===== src/rtl/time_keeper_if.sv =====
// Time-of-day keeper handshake bundle.
// Mode/button inputs from the panel and time outputs to the display.
interface time_keeper_if;
  logic        set_mode;
  logic        inc_hour;
  logic        inc_min;
  logic [16:0] disp_time;
  logic        sec_tick;
  logic        day_wrap;

  modport master (
    output set_mode,
    output inc_hour,
    output inc_min,
    input  disp_time,
    input  sec_tick,
    input  day_wrap
  );

  modport slave (
    input  set_mode,
    input  inc_hour,
    input  inc_min,
    output disp_time,
    output sec_tick,
    output day_wrap
  );
endinterface


===== src/rtl/time_keeper.sv =====
// Time-of-day source: one-second prescaler, hh/mm/ss counters, RUN/SET mode.
// disp_time is seconds since midnight, registered one cycle after the counters.
module time_keeper #(
  parameter int TICKS_PER_SEC = 100000000,
  parameter int RESET_TIME    = 0
) (
  input logic          clk,
  input logic          reset,
  time_keeper_if.slave tk
);

  localparam int PW = $clog2(TICKS_PER_SEC);
  localparam logic [PW-1:0] PRESC_MAX = PW'(TICKS_PER_SEC - 1);
  localparam logic [4:0]  RST_HH   = 5'(RESET_TIME / 3600);
  localparam logic [5:0]  RST_MM   = 6'((RESET_TIME % 3600) / 60);
  localparam logic [5:0]  RST_SS   = 6'(RESET_TIME % 60);
  localparam logic [16:0] RST_DISP = 17'(RESET_TIME);

  typedef enum logic {
    RUN = 1'b0,
    SET = 1'b1
  } state_t;

  state_t state;
  state_t state_nxt;

  logic [PW-1:0] presc;
  logic [4:0]    hh;
  logic [5:0]    mm;
  logic [5:0]    ss;

  logic terminal;
  logic count_en;
  logic tick_en;
  logic enter_set;
  logic edit_en;
  logic ss_wrap;
  logic mm_wrap;
  logic hh_wrap;
  logic mm_carry;
  logic hh_carry;

  logic [16:0] hh_x;
  logic [16:0] mm_x;
  logic [16:0] hh_secs;
  logic [16:0] mm_secs;

  always_ff @(posedge clk or posedge reset) begin
    if (reset) state <= RUN;
    else       state <= state_nxt;
  end

  always_comb begin
    state_nxt = state;
    unique case (state)
      RUN: if (tk.set_mode)  state_nxt = SET;
      SET: if (!tk.set_mode) state_nxt = RUN;
      default: state_nxt = RUN;
    endcase
  end

  // The mode-change edge itself never counts a tick.
  always_comb begin
    count_en  = 1'b0;
    enter_set = 1'b0;
    edit_en   = 1'b0;
    unique case (state)
      RUN: begin
        count_en  = !tk.set_mode;
        enter_set = tk.set_mode;
      end
      SET: edit_en = 1'b1;
      default: ;
    endcase
  end

  assign terminal = presc == PRESC_MAX;
  assign tick_en  = count_en && terminal;
  assign ss_wrap  = ss == 6'd59;
  assign mm_wrap  = mm == 6'd59;
  assign hh_wrap  = hh == 5'd23;
  assign mm_carry = tick_en && ss_wrap;
  assign hh_carry = mm_carry && mm_wrap;

  always_ff @(posedge clk or posedge reset) begin
    if (reset)                     presc <= '0;
    else if (count_en && !terminal) presc <= presc + 1'b1;
    else                           presc <= '0;
  end

  always_ff @(posedge clk or posedge reset) begin
    if (reset)          ss <= RST_SS;
    else if (enter_set) ss <= '0;
    else if (tick_en)   ss <= ss_wrap ? 6'd0 : ss + 6'd1;
  end

  always_ff @(posedge clk or posedge reset) begin
    if (reset)
      mm <= RST_MM;
    else if (mm_carry || (edit_en && tk.inc_min))
      mm <= mm_wrap ? 6'd0 : mm + 6'd1;
  end

  always_ff @(posedge clk or posedge reset) begin
    if (reset)
      hh <= RST_HH;
    else if (hh_carry || (edit_en && tk.inc_hour))
      hh <= hh_wrap ? 5'd0 : hh + 5'd1;
  end

  // 3600 = 2048+1024+512+16, 60 = 32+16+8+4
  assign hh_x    = 17'(hh);
  assign mm_x    = 17'(mm);
  assign hh_secs = (hh_x << 11) + (hh_x << 10) + (hh_x << 9) + (hh_x << 4);
  assign mm_secs = (mm_x << 5) + (mm_x << 4) + (mm_x << 3) + (mm_x << 2);

  always_ff @(posedge clk or posedge reset) begin
    if (reset) begin
      tk.disp_time <= RST_DISP;
      tk.sec_tick  <= 1'b0;
      tk.day_wrap  <= 1'b0;
    end else begin
      tk.disp_time <= hh_secs + mm_secs + 17'(ss);
      tk.sec_tick  <= tick_en;
      tk.day_wrap  <= hh_carry && hh_wrap;
    end
  end

endmodule


===== src/flat_wrapper.sv =====
// flat-port wrapper written by rule: the top's interface ports become plain ports
module time_keeper_flat 
#(
  parameter int TICKS_PER_SEC = 100000000,
  parameter int RESET_TIME    = 0
)
  (clk, reset, tk_set_mode, tk_inc_hour, tk_inc_min, tk_disp_time, tk_sec_tick, tk_day_wrap);
  time_keeper_if tk_i ();
  input logic clk;
  input logic reset;
  input wire logic [$bits(tk_i.set_mode)-1:0] tk_set_mode;
  input wire logic [$bits(tk_i.inc_hour)-1:0] tk_inc_hour;
  input wire logic [$bits(tk_i.inc_min)-1:0] tk_inc_min;
  output wire logic [$bits(tk_i.disp_time)-1:0] tk_disp_time;
  output wire logic [$bits(tk_i.sec_tick)-1:0] tk_sec_tick;
  output wire logic [$bits(tk_i.day_wrap)-1:0] tk_day_wrap;
  assign tk_i.set_mode = tk_set_mode;
  assign tk_i.inc_hour = tk_inc_hour;
  assign tk_i.inc_min = tk_inc_min;
  assign tk_disp_time = tk_i.disp_time;
  assign tk_sec_tick = tk_i.sec_tick;
  assign tk_day_wrap = tk_i.day_wrap;
  time_keeper #(.TICKS_PER_SEC(TICKS_PER_SEC), .RESET_TIME(RESET_TIME)) u_core (.clk(clk), .reset(reset), .tk(tk_i));
endmodule

===== config.mk =====
export PLATFORM = asap7
export DESIGN_NAME = time_keeper_flat
export DESIGN_NICKNAME = d
export VERILOG_FILES = /design/src/rtl/time_keeper_if.sv /design/src/rtl/time_keeper.sv /design/src/flat_wrapper.sv
export SDC_FILE = /design/constraint.sdc
export NUM_CORES = 1
export LEC_CHECK = 0
export BUFFER_PORTS_ARGS = -buffer_cell BUFx2_ASAP7_75t_R
export CAP_MARGIN = 20
export CORE_MARGIN = 1.5
export CORE_UTILIZATION = 30
export CORNER = TC
export CTS_CLUSTER_DIAMETER = 15
export DETAILED_ROUTE_END_ITERATION = 16
export SYNTH_ARGS = -nofsm -noshare
export SYNTH_HDL_FRONTEND = slang
export SYNTH_SLANG_ARGS = --single-unit

===== constraint.sdc =====
# times in ps, capacitances in fF
create_clock -name clk -period 590 [get_ports clk]
set_input_delay 0 -clock clk [delete_from_list [all_inputs] [get_ports clk]]
set_output_delay 0 -clock clk [all_outputs]
set_load 3 [all_outputs]

==> flow_summary.yaml, run 1 <==
grt:
  m2_usage_pct: 9.527
  grt_max_degree: 65
  grt_util_m3_pct: 8.894
  grt_pass1_vias: 3767
  m4_usage_pct: 0.9935
  grt_overflow: 0
  grt_first_pass_wirelength_um: 1711
  track_usage_pct: 4.240
  busiest_layer: "M2"
floorplanning:
  die_h_um: 17.16
  core_region_area_um2: 198.6
  rows: 52
  dieArea_um2: 294.6
  ios: 24
  dieWidth_um: 17.16
  start_util_pct: 30.30
setup_path:
  endpoint_kind: "flop"
  cp.arrival_ps: 635
  cp.required_ps: 636
  path_max_fanout: 4
  rr_worst_depth: 16
  reg2reg_setup_slack_ps: 1
  reg2reg_to: "u_core.tk.disp_time[15]"
  timing_worst_setup_path_type: "flop to flop"
  rr_startpoint: "u_core.mm[1]"
  cp-start-kind: "flop"
yosys:
  synth_most_common_cell: "INVx1"
  synth_top_cell_area_share_pct: 40.31
  synth_warnings: 1
  synth_area_leaders: "DFFASRHQNx1 40%, FAx1 7.5%, XNOR2x2 5.3%, XOR2x2 5.1%, INVx1 4.9%"
  yosysSeqAreaShare_pct: 40.31
  synth_cell_types: 37
  synth_area_leader_cell: "DFFASRHQNx1"
  syn_area_per_cell_um2: 0.1436
  synth-async-reset-ratio_pct: 100.0
  syn_area_um2: 60.19
  synth_seq_cells: 64
  synthTopCellsByCount: "68 x INVx1, 64 x DFFASRHQNx1, 32 x AND3x1"
  synth_cells: 419
  synth_ff_type: "DFFASRHQNx1"
flow_run:
  maxCapViolCount: 0
drt:
  drtIter0Drc: 89
  dr.pass1.iters: 4
  detail-route-antenna-nets: 0
  vias: 3906
  vias_per_cell: 5.918
  drc: 0
  totalWireLength_um: 998
  wire_per_inst_um: 1.512
final_layout:
  n_fill_cell: 949
  diodes: 0
  area_delta_synth_final_pct: 20.47
  multi_input_area_um2: 31.87
  final_area_um2: 72.51
  drive_above_1_share_pct: 33.45
  finalNetCount: 578
  regArea_um2: 24.26
hold_path:
  min_path_type: "primary input to async pin"
sta:
  setup_viol: 0
  hold_viol: 0
  period_needed_ps: 588.9
  rsz0062_at_grt: "true"
  fmax_mhz: 1698
  final_max_slew_viol_count: 0
  finalCritPeriodShare_pct: 99.82
  tightest_slew_ps: 207.8
  whs_ps: 3.385
  max_slew_margin_pct: 35.05
  finClkSkew_ps: 4.309
placement:
  dp_hpwl_um: 764.3
  port_buffers: 23
  gp_congestion: 0.5371
  placed_area_um2: 69.30
clock_network:
  cts.sinks: 64
  cts_buffers: 9
  cts-htree-levels: 3
  tritoncts: "built"
  cts-root-buf: "BUFx4"
  path_clk_slew_ps: 23
  clk_latency_ps: 63
  cts.path.max_buffers: 2
outcome:
  outcome: "completed"
## critical path: stages, from the launching register on
cell,delay (ps)
DFFASRHQNx1,64
BUFx3,26
INVx4,8
FAx1,60
FAx1,78
FAx1,69
INVx1,17
AND3x2,33
FAx1,18
BUFx3,27
AOI22x1,19
AO221x1,29
OA211x2,30
OA211x2,29
AOI211x1,10
AO21x1,26
XNOR2x2,29
## registers in the layout, summed over array words and instances (netlist names)
| name | count |
|---|---|
| u_core.hh | 5 |
| u_core.mm | 6 |
| u_core.presc | 27 |
| u_core.ss | 6 |
| u_core.state | 1 |
| u_core.tk.day_wrap | 1 |
| u_core.tk.disp_time | 17 |
| u_core.tk.sec_tick | 1 |
## cells in the final DEF, fill, tap and decap left out, types with 19 or more instances in the layout
cell / count
DFFASRHQNx1: 64
TIEHIx1: 64
INVx1: 62
BUFx3: 40
AND3x1: 31
BUFx2: 30
OR3x1: 24
NAND2x1: 23
FAx1: 22
XNOR2x2: 20
XOR2x2: 19
## metal layers
| metal | vias up | wire [um] |
|---|---|---|
| M1 | 1540 | - |
| M2 | 2210 | 403 |
| M3 | 132 | 528 |
| M4 | 24 | 48 |
| M5 | 0 | 18 |
| M6 | 0 | 0 |
| M7 | - | 0 |
## logic make-up after synthesis
family,after synthesis,share of synthesized area [%]
xor gates and xnor gates,39,10.39
DFF,64,40.31
adders and majority gates,26,8.333
AOI/OAI and AO/OA,64,12.16
buffers and inverters,81,6.686
other,1,0.07267
and+or+nand+nor,144,22.04
## per-stage QoR
stage,setup slack (ps),setup TNS (ps),utilization [%],instances
after CTS,-7.853,-11.06,36.24,654
final,1.090,0,36.50,660
after detailed placement,-10.08,-13.33,34.89,625
after floorplan,-19.89,-30.01,-,482
after global routing,-27.62,-58.30,36.50,660
after global placement,-0.5562,-0.5562,34.89,625
## worst max path at each step
stage / from / endpoint
6_report: u_core.mm[1] / u_core.tk.disp_time[15]
5_1_grt: u_core.mm[1] / u_core.tk.disp_time[15]
4_1_cts: u_core.mm[1] / u_core.tk.disp_time[15]
3_5_place_dp: u_core.mm[1] / u_core.tk.disp_time[15]
3_3_place_gp: u_core.mm[1] / u_core.tk.disp_time[15]
2_1_floorplan: u_core.mm[3] / u_core.tk.disp_time[15]
## cell type report
class | instances | area share [%]
multi-input cells | 273 | 43.96
well taps | 104 | 4.183
repair buffers | 71 | 8.043
clock buffers | 10 | 1.508
clock inverters | 6 | 0.7239
flip-flops and latches | 64 | 33.46
inverters | 68 | 4.263
tie cells | 64 | 3.861
## repair_timing
item	CTS	global route
hold buffers	7	0
endpoints found under the setup margin	2	3
gates resized for setup	2	0
endpoints found under the hold margin	50	0
pin swaps	9	10
setup buffers	6	6
gates cloned	0	0
Power of run 1 is not shown: default switching activity piles up to over one toggle a cycle in this logic, so the estimate is an artifact.
==> run 2: changes to the inputs <==
--- a/config.mk
+++ b/config.mk
@@ -12,6 +12,8 @@
 export CORNER = TC
 export CTS_CLUSTER_DIAMETER = 15
 export DETAILED_ROUTE_END_ITERATION = 16
+export RECOVER_POWER = 50
+export REMOVE_ABC_BUFFERS = 1
 export SYNTH_ARGS = -nofsm -noshare
 export SYNTH_HDL_FRONTEND = slang
 export SYNTH_SLANG_ARGS = --single-unit
==> run 2 against run 1 <==
Compared with the run above:
- non-clock buffer count grew 7
- clock skew grew 0.29 ps
- register-to-register slack gained 14 ps
- hold slack gained 0.22 ps
- core utilization grew 0.37 points
- sequential share of layout area shrank 0.33 points
- count of clock-buffer cells in the layout is the same
- critical endpoint unchanged
==> flow_summary.yaml, run 2 (synthesized netlist as in run 1, its figures left out) <==
hold_path:
  min_from: "tk_inc_min"
  hold_path_depth: 6
  worstHoldEndpoint: "u_core.mm[4]"
  min_path_type: "primary input to flop"
sta:
  rsz0062_at_grt: "true"
  final_max_slew_viol_count: 0
  hold_viol: 0
  finalCritPeriodShare_pct: 97.46
  tightest_slew_ps: 298.4
  setup_viol: 0
  period_needed_ps: 575.0
  fmax_mhz: 1739
  finClkSkew_ps: 4.597
  setup_tns_ps: 0
  max_slew_margin_pct: 6.748
drt:
  wire_per_inst_um: 1.531
  vias: 3933
  detail-route-antenna-nets: 0
  totalWireLength_um: 1021
  vias_per_cell: 5.897
  dr.pass1.iters: 2
  drtIter0Drc: 98
  drc: 0
setup_path:
  crit_chain: "INVx2 -> FAx1 -> FAx1 -> FAx1 -> INVx1 -> AND3x4 -> FAx1 -> BUFx3 -> AOI22x1 -> AO221x1 -> OA211x2 -> OA211x2 -> AOI211x1 -> AO21x1 -> XNOR2x2"
  cp.required_ps: 636
  timing_worst_setup_path_type: "flop to flop"
  path_max_fanout: 4
  path_buf_inv: 3
  reg2reg_setup_slack_ps: 15
  cp-start-kind: "flop"
  endpoint_kind: "flop"
  critPathMaxStageDelay_ps: 72
  rr_startpoint: "u_core.mm[2]"
  cp.arrival_ps: 621
  cp_top_family: "adder cells"
  critPathSlowestCell: "FAx1"
  reg2reg_to: "u_core.tk.disp_time[15]"
  crit_top_cell: "FAx1"
  rr_worst_depth: 15
final_layout:
  top_register: "u_core.presc"
  final_cell_mix: "64 x DFFASRHQNx1, 64 x TIEHIx1, 61 x INVx1"
  area_delta_synth_final_pct: 21.68
  drive_above_1_share_pct: 34.46
  reg_top3: "u_core.presc (27), u_core.tk.disp_time (17)"
  finalNetCount: 585
  diodes: 0
  largest_register_ffs: 27
floorplanning:
  dieWidth_um: 17.16
  die_h_um: 17.16
  ios: 24
  dieArea_um2: 294.6
  core_region_area_um2: 198.6
  rows: 52
  start_util_pct: 30.30
grt:
  grt_overflow: 0
  grt_first_pass_wirelength_um: 1725
  m4_usage_pct: 1.098
  m2_usage_pct: 9.388
  grt_util_m3_pct: 9.144
  grt_max_degree: 65
  track_usage_pct: 4.365
  busiest_layer: "M2"
  grt_pass1_vias: 3830
flow_run:
  maxCapViolCount: 0
clock_network:
  cts.sinks: 64
  path_clk_slew_ps: 22
  clk_latency_ps: 64
  cts-htree-levels: 3
  cts_buffers: 9
  cts.path.max_buffers: 2
  cts-root-buf: "BUFx4"
  tritoncts: "built"
outcome:
  outcome: "completed"
placement:
  gp_congestion: 0.5273
  port_buffers: 23
  dp_hpwl_um: 782.6
-- run 2: cell count changes in the layout (fill, tap and decap cells not counted), moves of 2 or more --
cell,delta
BUFx3,+4
BUFx2,+2
INVx2,+2
INVx4,-3
-- run 2: worst max path at each step --
stage                      start                 endpoint  cells past startpoint
floorplan           u_core.mm[0]  u_core.tk.disp_time[15]                     14
global placement    u_core.mm[2]  u_core.tk.disp_time[15]                     14
detailed placement  u_core.mm[2]  u_core.tk.disp_time[15]                     14
CTS                 u_core.mm[2]  u_core.tk.disp_time[15]                     14
global route        u_core.mm[2]  u_core.tk.disp_time[15]                     15
finish              u_core.mm[2]  u_core.tk.disp_time[15]                     15
-- run 2: routing by layer --
layer	vias up	wire, um
M3	94	542
M2	2256	418
M7	-	0
M5	0	25
M1	1554	-
M4	29	35
M6	0	0
-- run 2: final cells by class --
class	instances	area, um2
Clock buffer	10	1.094
Clock inverter	6	0.5249
Fill cell	962	125.4
Inverter	68	3.076
Multi-Input combinational cell	273	31.97
Sequential cell	64	24.26
Tap cell	104	3.033
Tie cell	64	2.799
Timing Repair Buffer	78	6.474
-- run 2: repair_timing --
| item | CTS | global route |
|---|---|---|
| gates cloned | 0 | 0 |
| hold endpoints to repair | 38 | 0 |
| hold buffers | 7 | 0 |
| setup buffers | 13 | 4 |
| endpoints found under the setup margin | 3 | 2 |
| resized for setup | 4 | 4 |
| pin swaps | 9 | 13 |
-- run 2: per-stage QoR --
step / hold slack (ps) / util [%] / instance area, um2 / instances / worst slack [ps]
6_report: 3.601 / 36.87 / 73.24 / 667 / 14.97
5_1_grt: 2.370 / 36.87 / 73.24 / 667 / -7.894
4_1_cts: 1.255 / 36.63 / 72.77 / 663 / -2.640
3_5_place_dp: 8.464 / 34.96 / 69.44 / 627 / -26.74
3_3_place_gp: 8.633 / 34.96 / 69.44 / 627 / -5.070
2_1_floorplan: -10.38 / - / 61.89 / 469 / -69.53
-- run 2: worst reg2reg max path: stages (launching register included) --
cell and delay [ps]:
DFFASRHQNx1 68, INVx2 18, FAx1 62, FAx1 72, FAx1 58, INVx1 19
AND3x4 29, FAx1 22, BUFx3 29, AOI22x1 19, AO221x1 31, OA211x2 41
OA211x2 34, AOI211x1 14, AO21x1 20, XNOR2x2 23
Power of run 2 is left out for the same reason.
==> run 3: changes to the inputs <==
--- a/config.mk
+++ b/config.mk
@@ -12,8 +12,8 @@
 export CORNER = TC
 export CTS_CLUSTER_DIAMETER = 15
 export DETAILED_ROUTE_END_ITERATION = 16
+export GPL_TIMING_DRIVEN = 0
 export RECOVER_POWER = 50
-export REMOVE_ABC_BUFFERS = 1
 export SYNTH_ARGS = -nofsm -noshare
 export SYNTH_HDL_FRONTEND = slang
 export SYNTH_SLANG_ARGS = --single-unit
==> run 3 against run 2 <==
Compared with the run above:
- the run now ends with negative setup slack unresolved
- largest cell class unchanged
- die area stayed put
- critical path type unchanged
- sequential cell count stayed put
- critical endpoint unchanged
- clock skew hardly changed
==> flow_summary.yaml, run 3 (synthesized netlist as in run 1, its figures left out) <==
setup_path:
  path_max_fanout: 4
  rr_worst_depth: 14
  cp.required_ps: 635
  cp_top_family: "adder cells"
  critPathSlowestCell: "DFFASRHQNx1"
  timing_worst_setup_path_type: "flop to flop"
  path_buf_inv: 2
  critPathMaxStageDelay_ps: 82
  critical_path_cell_count: 14
  rr_startpoint: "u_core.mm[3]"
  crit_chain: "INVx2 -> FAx1 -> FAx1 -> FAx1 -> INVx1 -> AND3x4 -> FAx1 -> MAJx2 -> AOI221x1 -> OA211x2 -> OA211x2 -> AOI211x1 -> AO21x1 -> XNOR2x2"
  crit_top_cell: "FAx1"
  endpoint_kind: "flop"
  reg2reg_to: "u_core.tk.disp_time[15]"
  cp-start-kind: "flop"
  cp.arrival_ps: 652
  reg2reg_setup_slack_ps: -17
final_layout:
  fin_cells: 671
  top_register: "u_core.presc"
  final_cell_mix: "64 x DFFASRHQNx1, 64 x TIEHIx1, 63 x INVx1"
  drive_above_1_share_pct: 34.57
  reg_top3: "u_core.presc (27), u_core.tk.disp_time (17)"
  area_delta_synth_final_pct: 22.53
  regArea_um2: 24.26
  multi_input_area_um2: 31.97
  n_fill_cell: 963
  final_area_um2: 73.75
  largest_register_ffs: 27
  finalNetCount: 590
  diodes: 0
clock_network:
  cts_buffers: 9
  path_clk_slew_ps: 22
  cts-htree-levels: 3
  cts.path.max_buffers: 2
  cts-root-buf: "BUFx4"
  cts.sinks: 64
  clk_latency_ps: 63
  tritoncts: "built"
drt:
  wire_per_inst_um: 1.471
  vias_per_cell: 5.908
  totalWireLength_um: 987
  dr.pass1.iters: 3
  detail-route-antenna-nets: 0
  drc: 0
  vias: 3964
  drtIter0Drc: 115
sta:
  finalCritPeriodShare_pct: 102.8
  final_max_slew_viol_count: 0
  fmax_mhz: 1648
  max_slew_margin_pct: 52.40
  period_needed_ps: 606.8
  setup_tns_ps: -21.84
  fin_ws_ps: -16.79
  tightest_slew_ps: 152.3
  rsz0062_at_grt: "true"
  finClkSkew_ps: 4.637
  setup_viol: 2
  hold_viol: 0
outcome:
  violations: "negative setup slack"
  outcome: "finished with violations"
placement:
  dp_hpwl_um: 760.4
  placed_area_um2: 68.35
  gp_congestion: 0.5508
  dp_cells: 611
  port_buffers: 23
floorplanning:
  rows: 52
  ios: 24
  die_h_um: 17.16
  start_util_pct: 30.30
  core_region_area_um2: 198.6
  dieArea_um2: 294.6
  dieWidth_um: 17.16
grt:
  grt_pass1_vias: 3668
  grt_max_degree: 33
  grt_first_pass_wirelength_um: 1659
  grt_overflow: 0
  track_usage_pct: 4.154
hold_path:
  worstHoldEndpoint: "u_core.hh[0]"
  min_path_type: "primary input to flop"
  hold_path_depth: 5
  min_from: "tk_inc_hour"
flow_run:
  maxCapViolCount: 0
run 3: worst min-delay path: cells and delay by family:
kind | cells | cell delay, ps
buf+inv | 2 | 30
xor+xnor | 1 | 27
compound gates | 1 | 21
simple gates | 1 | 7
run 3: worst max path at each step:
stage            startpoint                       to  slack [ps]
2_1_floorplan  u_core.mm[3]  u_core.tk.disp_time[15]         -20
3_3_place_gp   u_core.mm[3]  u_core.tk.disp_time[15]         -62
3_5_place_dp   u_core.mm[3]  u_core.tk.disp_time[15]         -64
4_1_cts        u_core.mm[1]  u_core.tk.disp_time[15]         -17
5_1_grt        u_core.mm[3]  u_core.tk.disp_time[15]         -36
6_report       u_core.mm[3]  u_core.tk.disp_time[15]         -17
run 3: final cells by class:
class                   count  area share (%)
tie cells                  64           3.796
plain buffers              13           1.601
repair buffers             70           7.770
well taps                 104           4.112
inverters                  68           4.231
clock buffers              11           1.799
clock inverters             4          0.4350
multi-input cells         273           43.36
flip-flops and latches     64           32.90
run 3: per-stage QoR:
stage / setup slack [ps] / hold slack (ps) / util, %
6_report: -16.79 / 7.603 / 37.13
5_1_grt: -35.67 / 6.280 / 37.13
4_1_cts: -16.79 / 3.467 / 36.78
3_5_place_dp: -64.17 / 8.302 / 34.41
3_3_place_gp: -61.77 / 8.139 / 34.11
2_1_floorplan: -19.89 / -10.38 / -
run 3: timing repair:
action	in CTS	in global routing
pin swaps	13	8
endpoints found under the hold margin	43	0
hold buffers	10	0
resized for setup	5	4
setup endpoints to repair	5	2
setup buffers	23	12
run 3: per-layer routing:
layer	track usage, %	wire, um	up-vias
M7	0	0	-
M6	0	0	0
M5	1.241	19	0
M4	0.9412	44	24
M3	8.663	526	115
M2	9.271	396	2260
M1	-	-	1565
Power of run 3 is left out for the same reason.
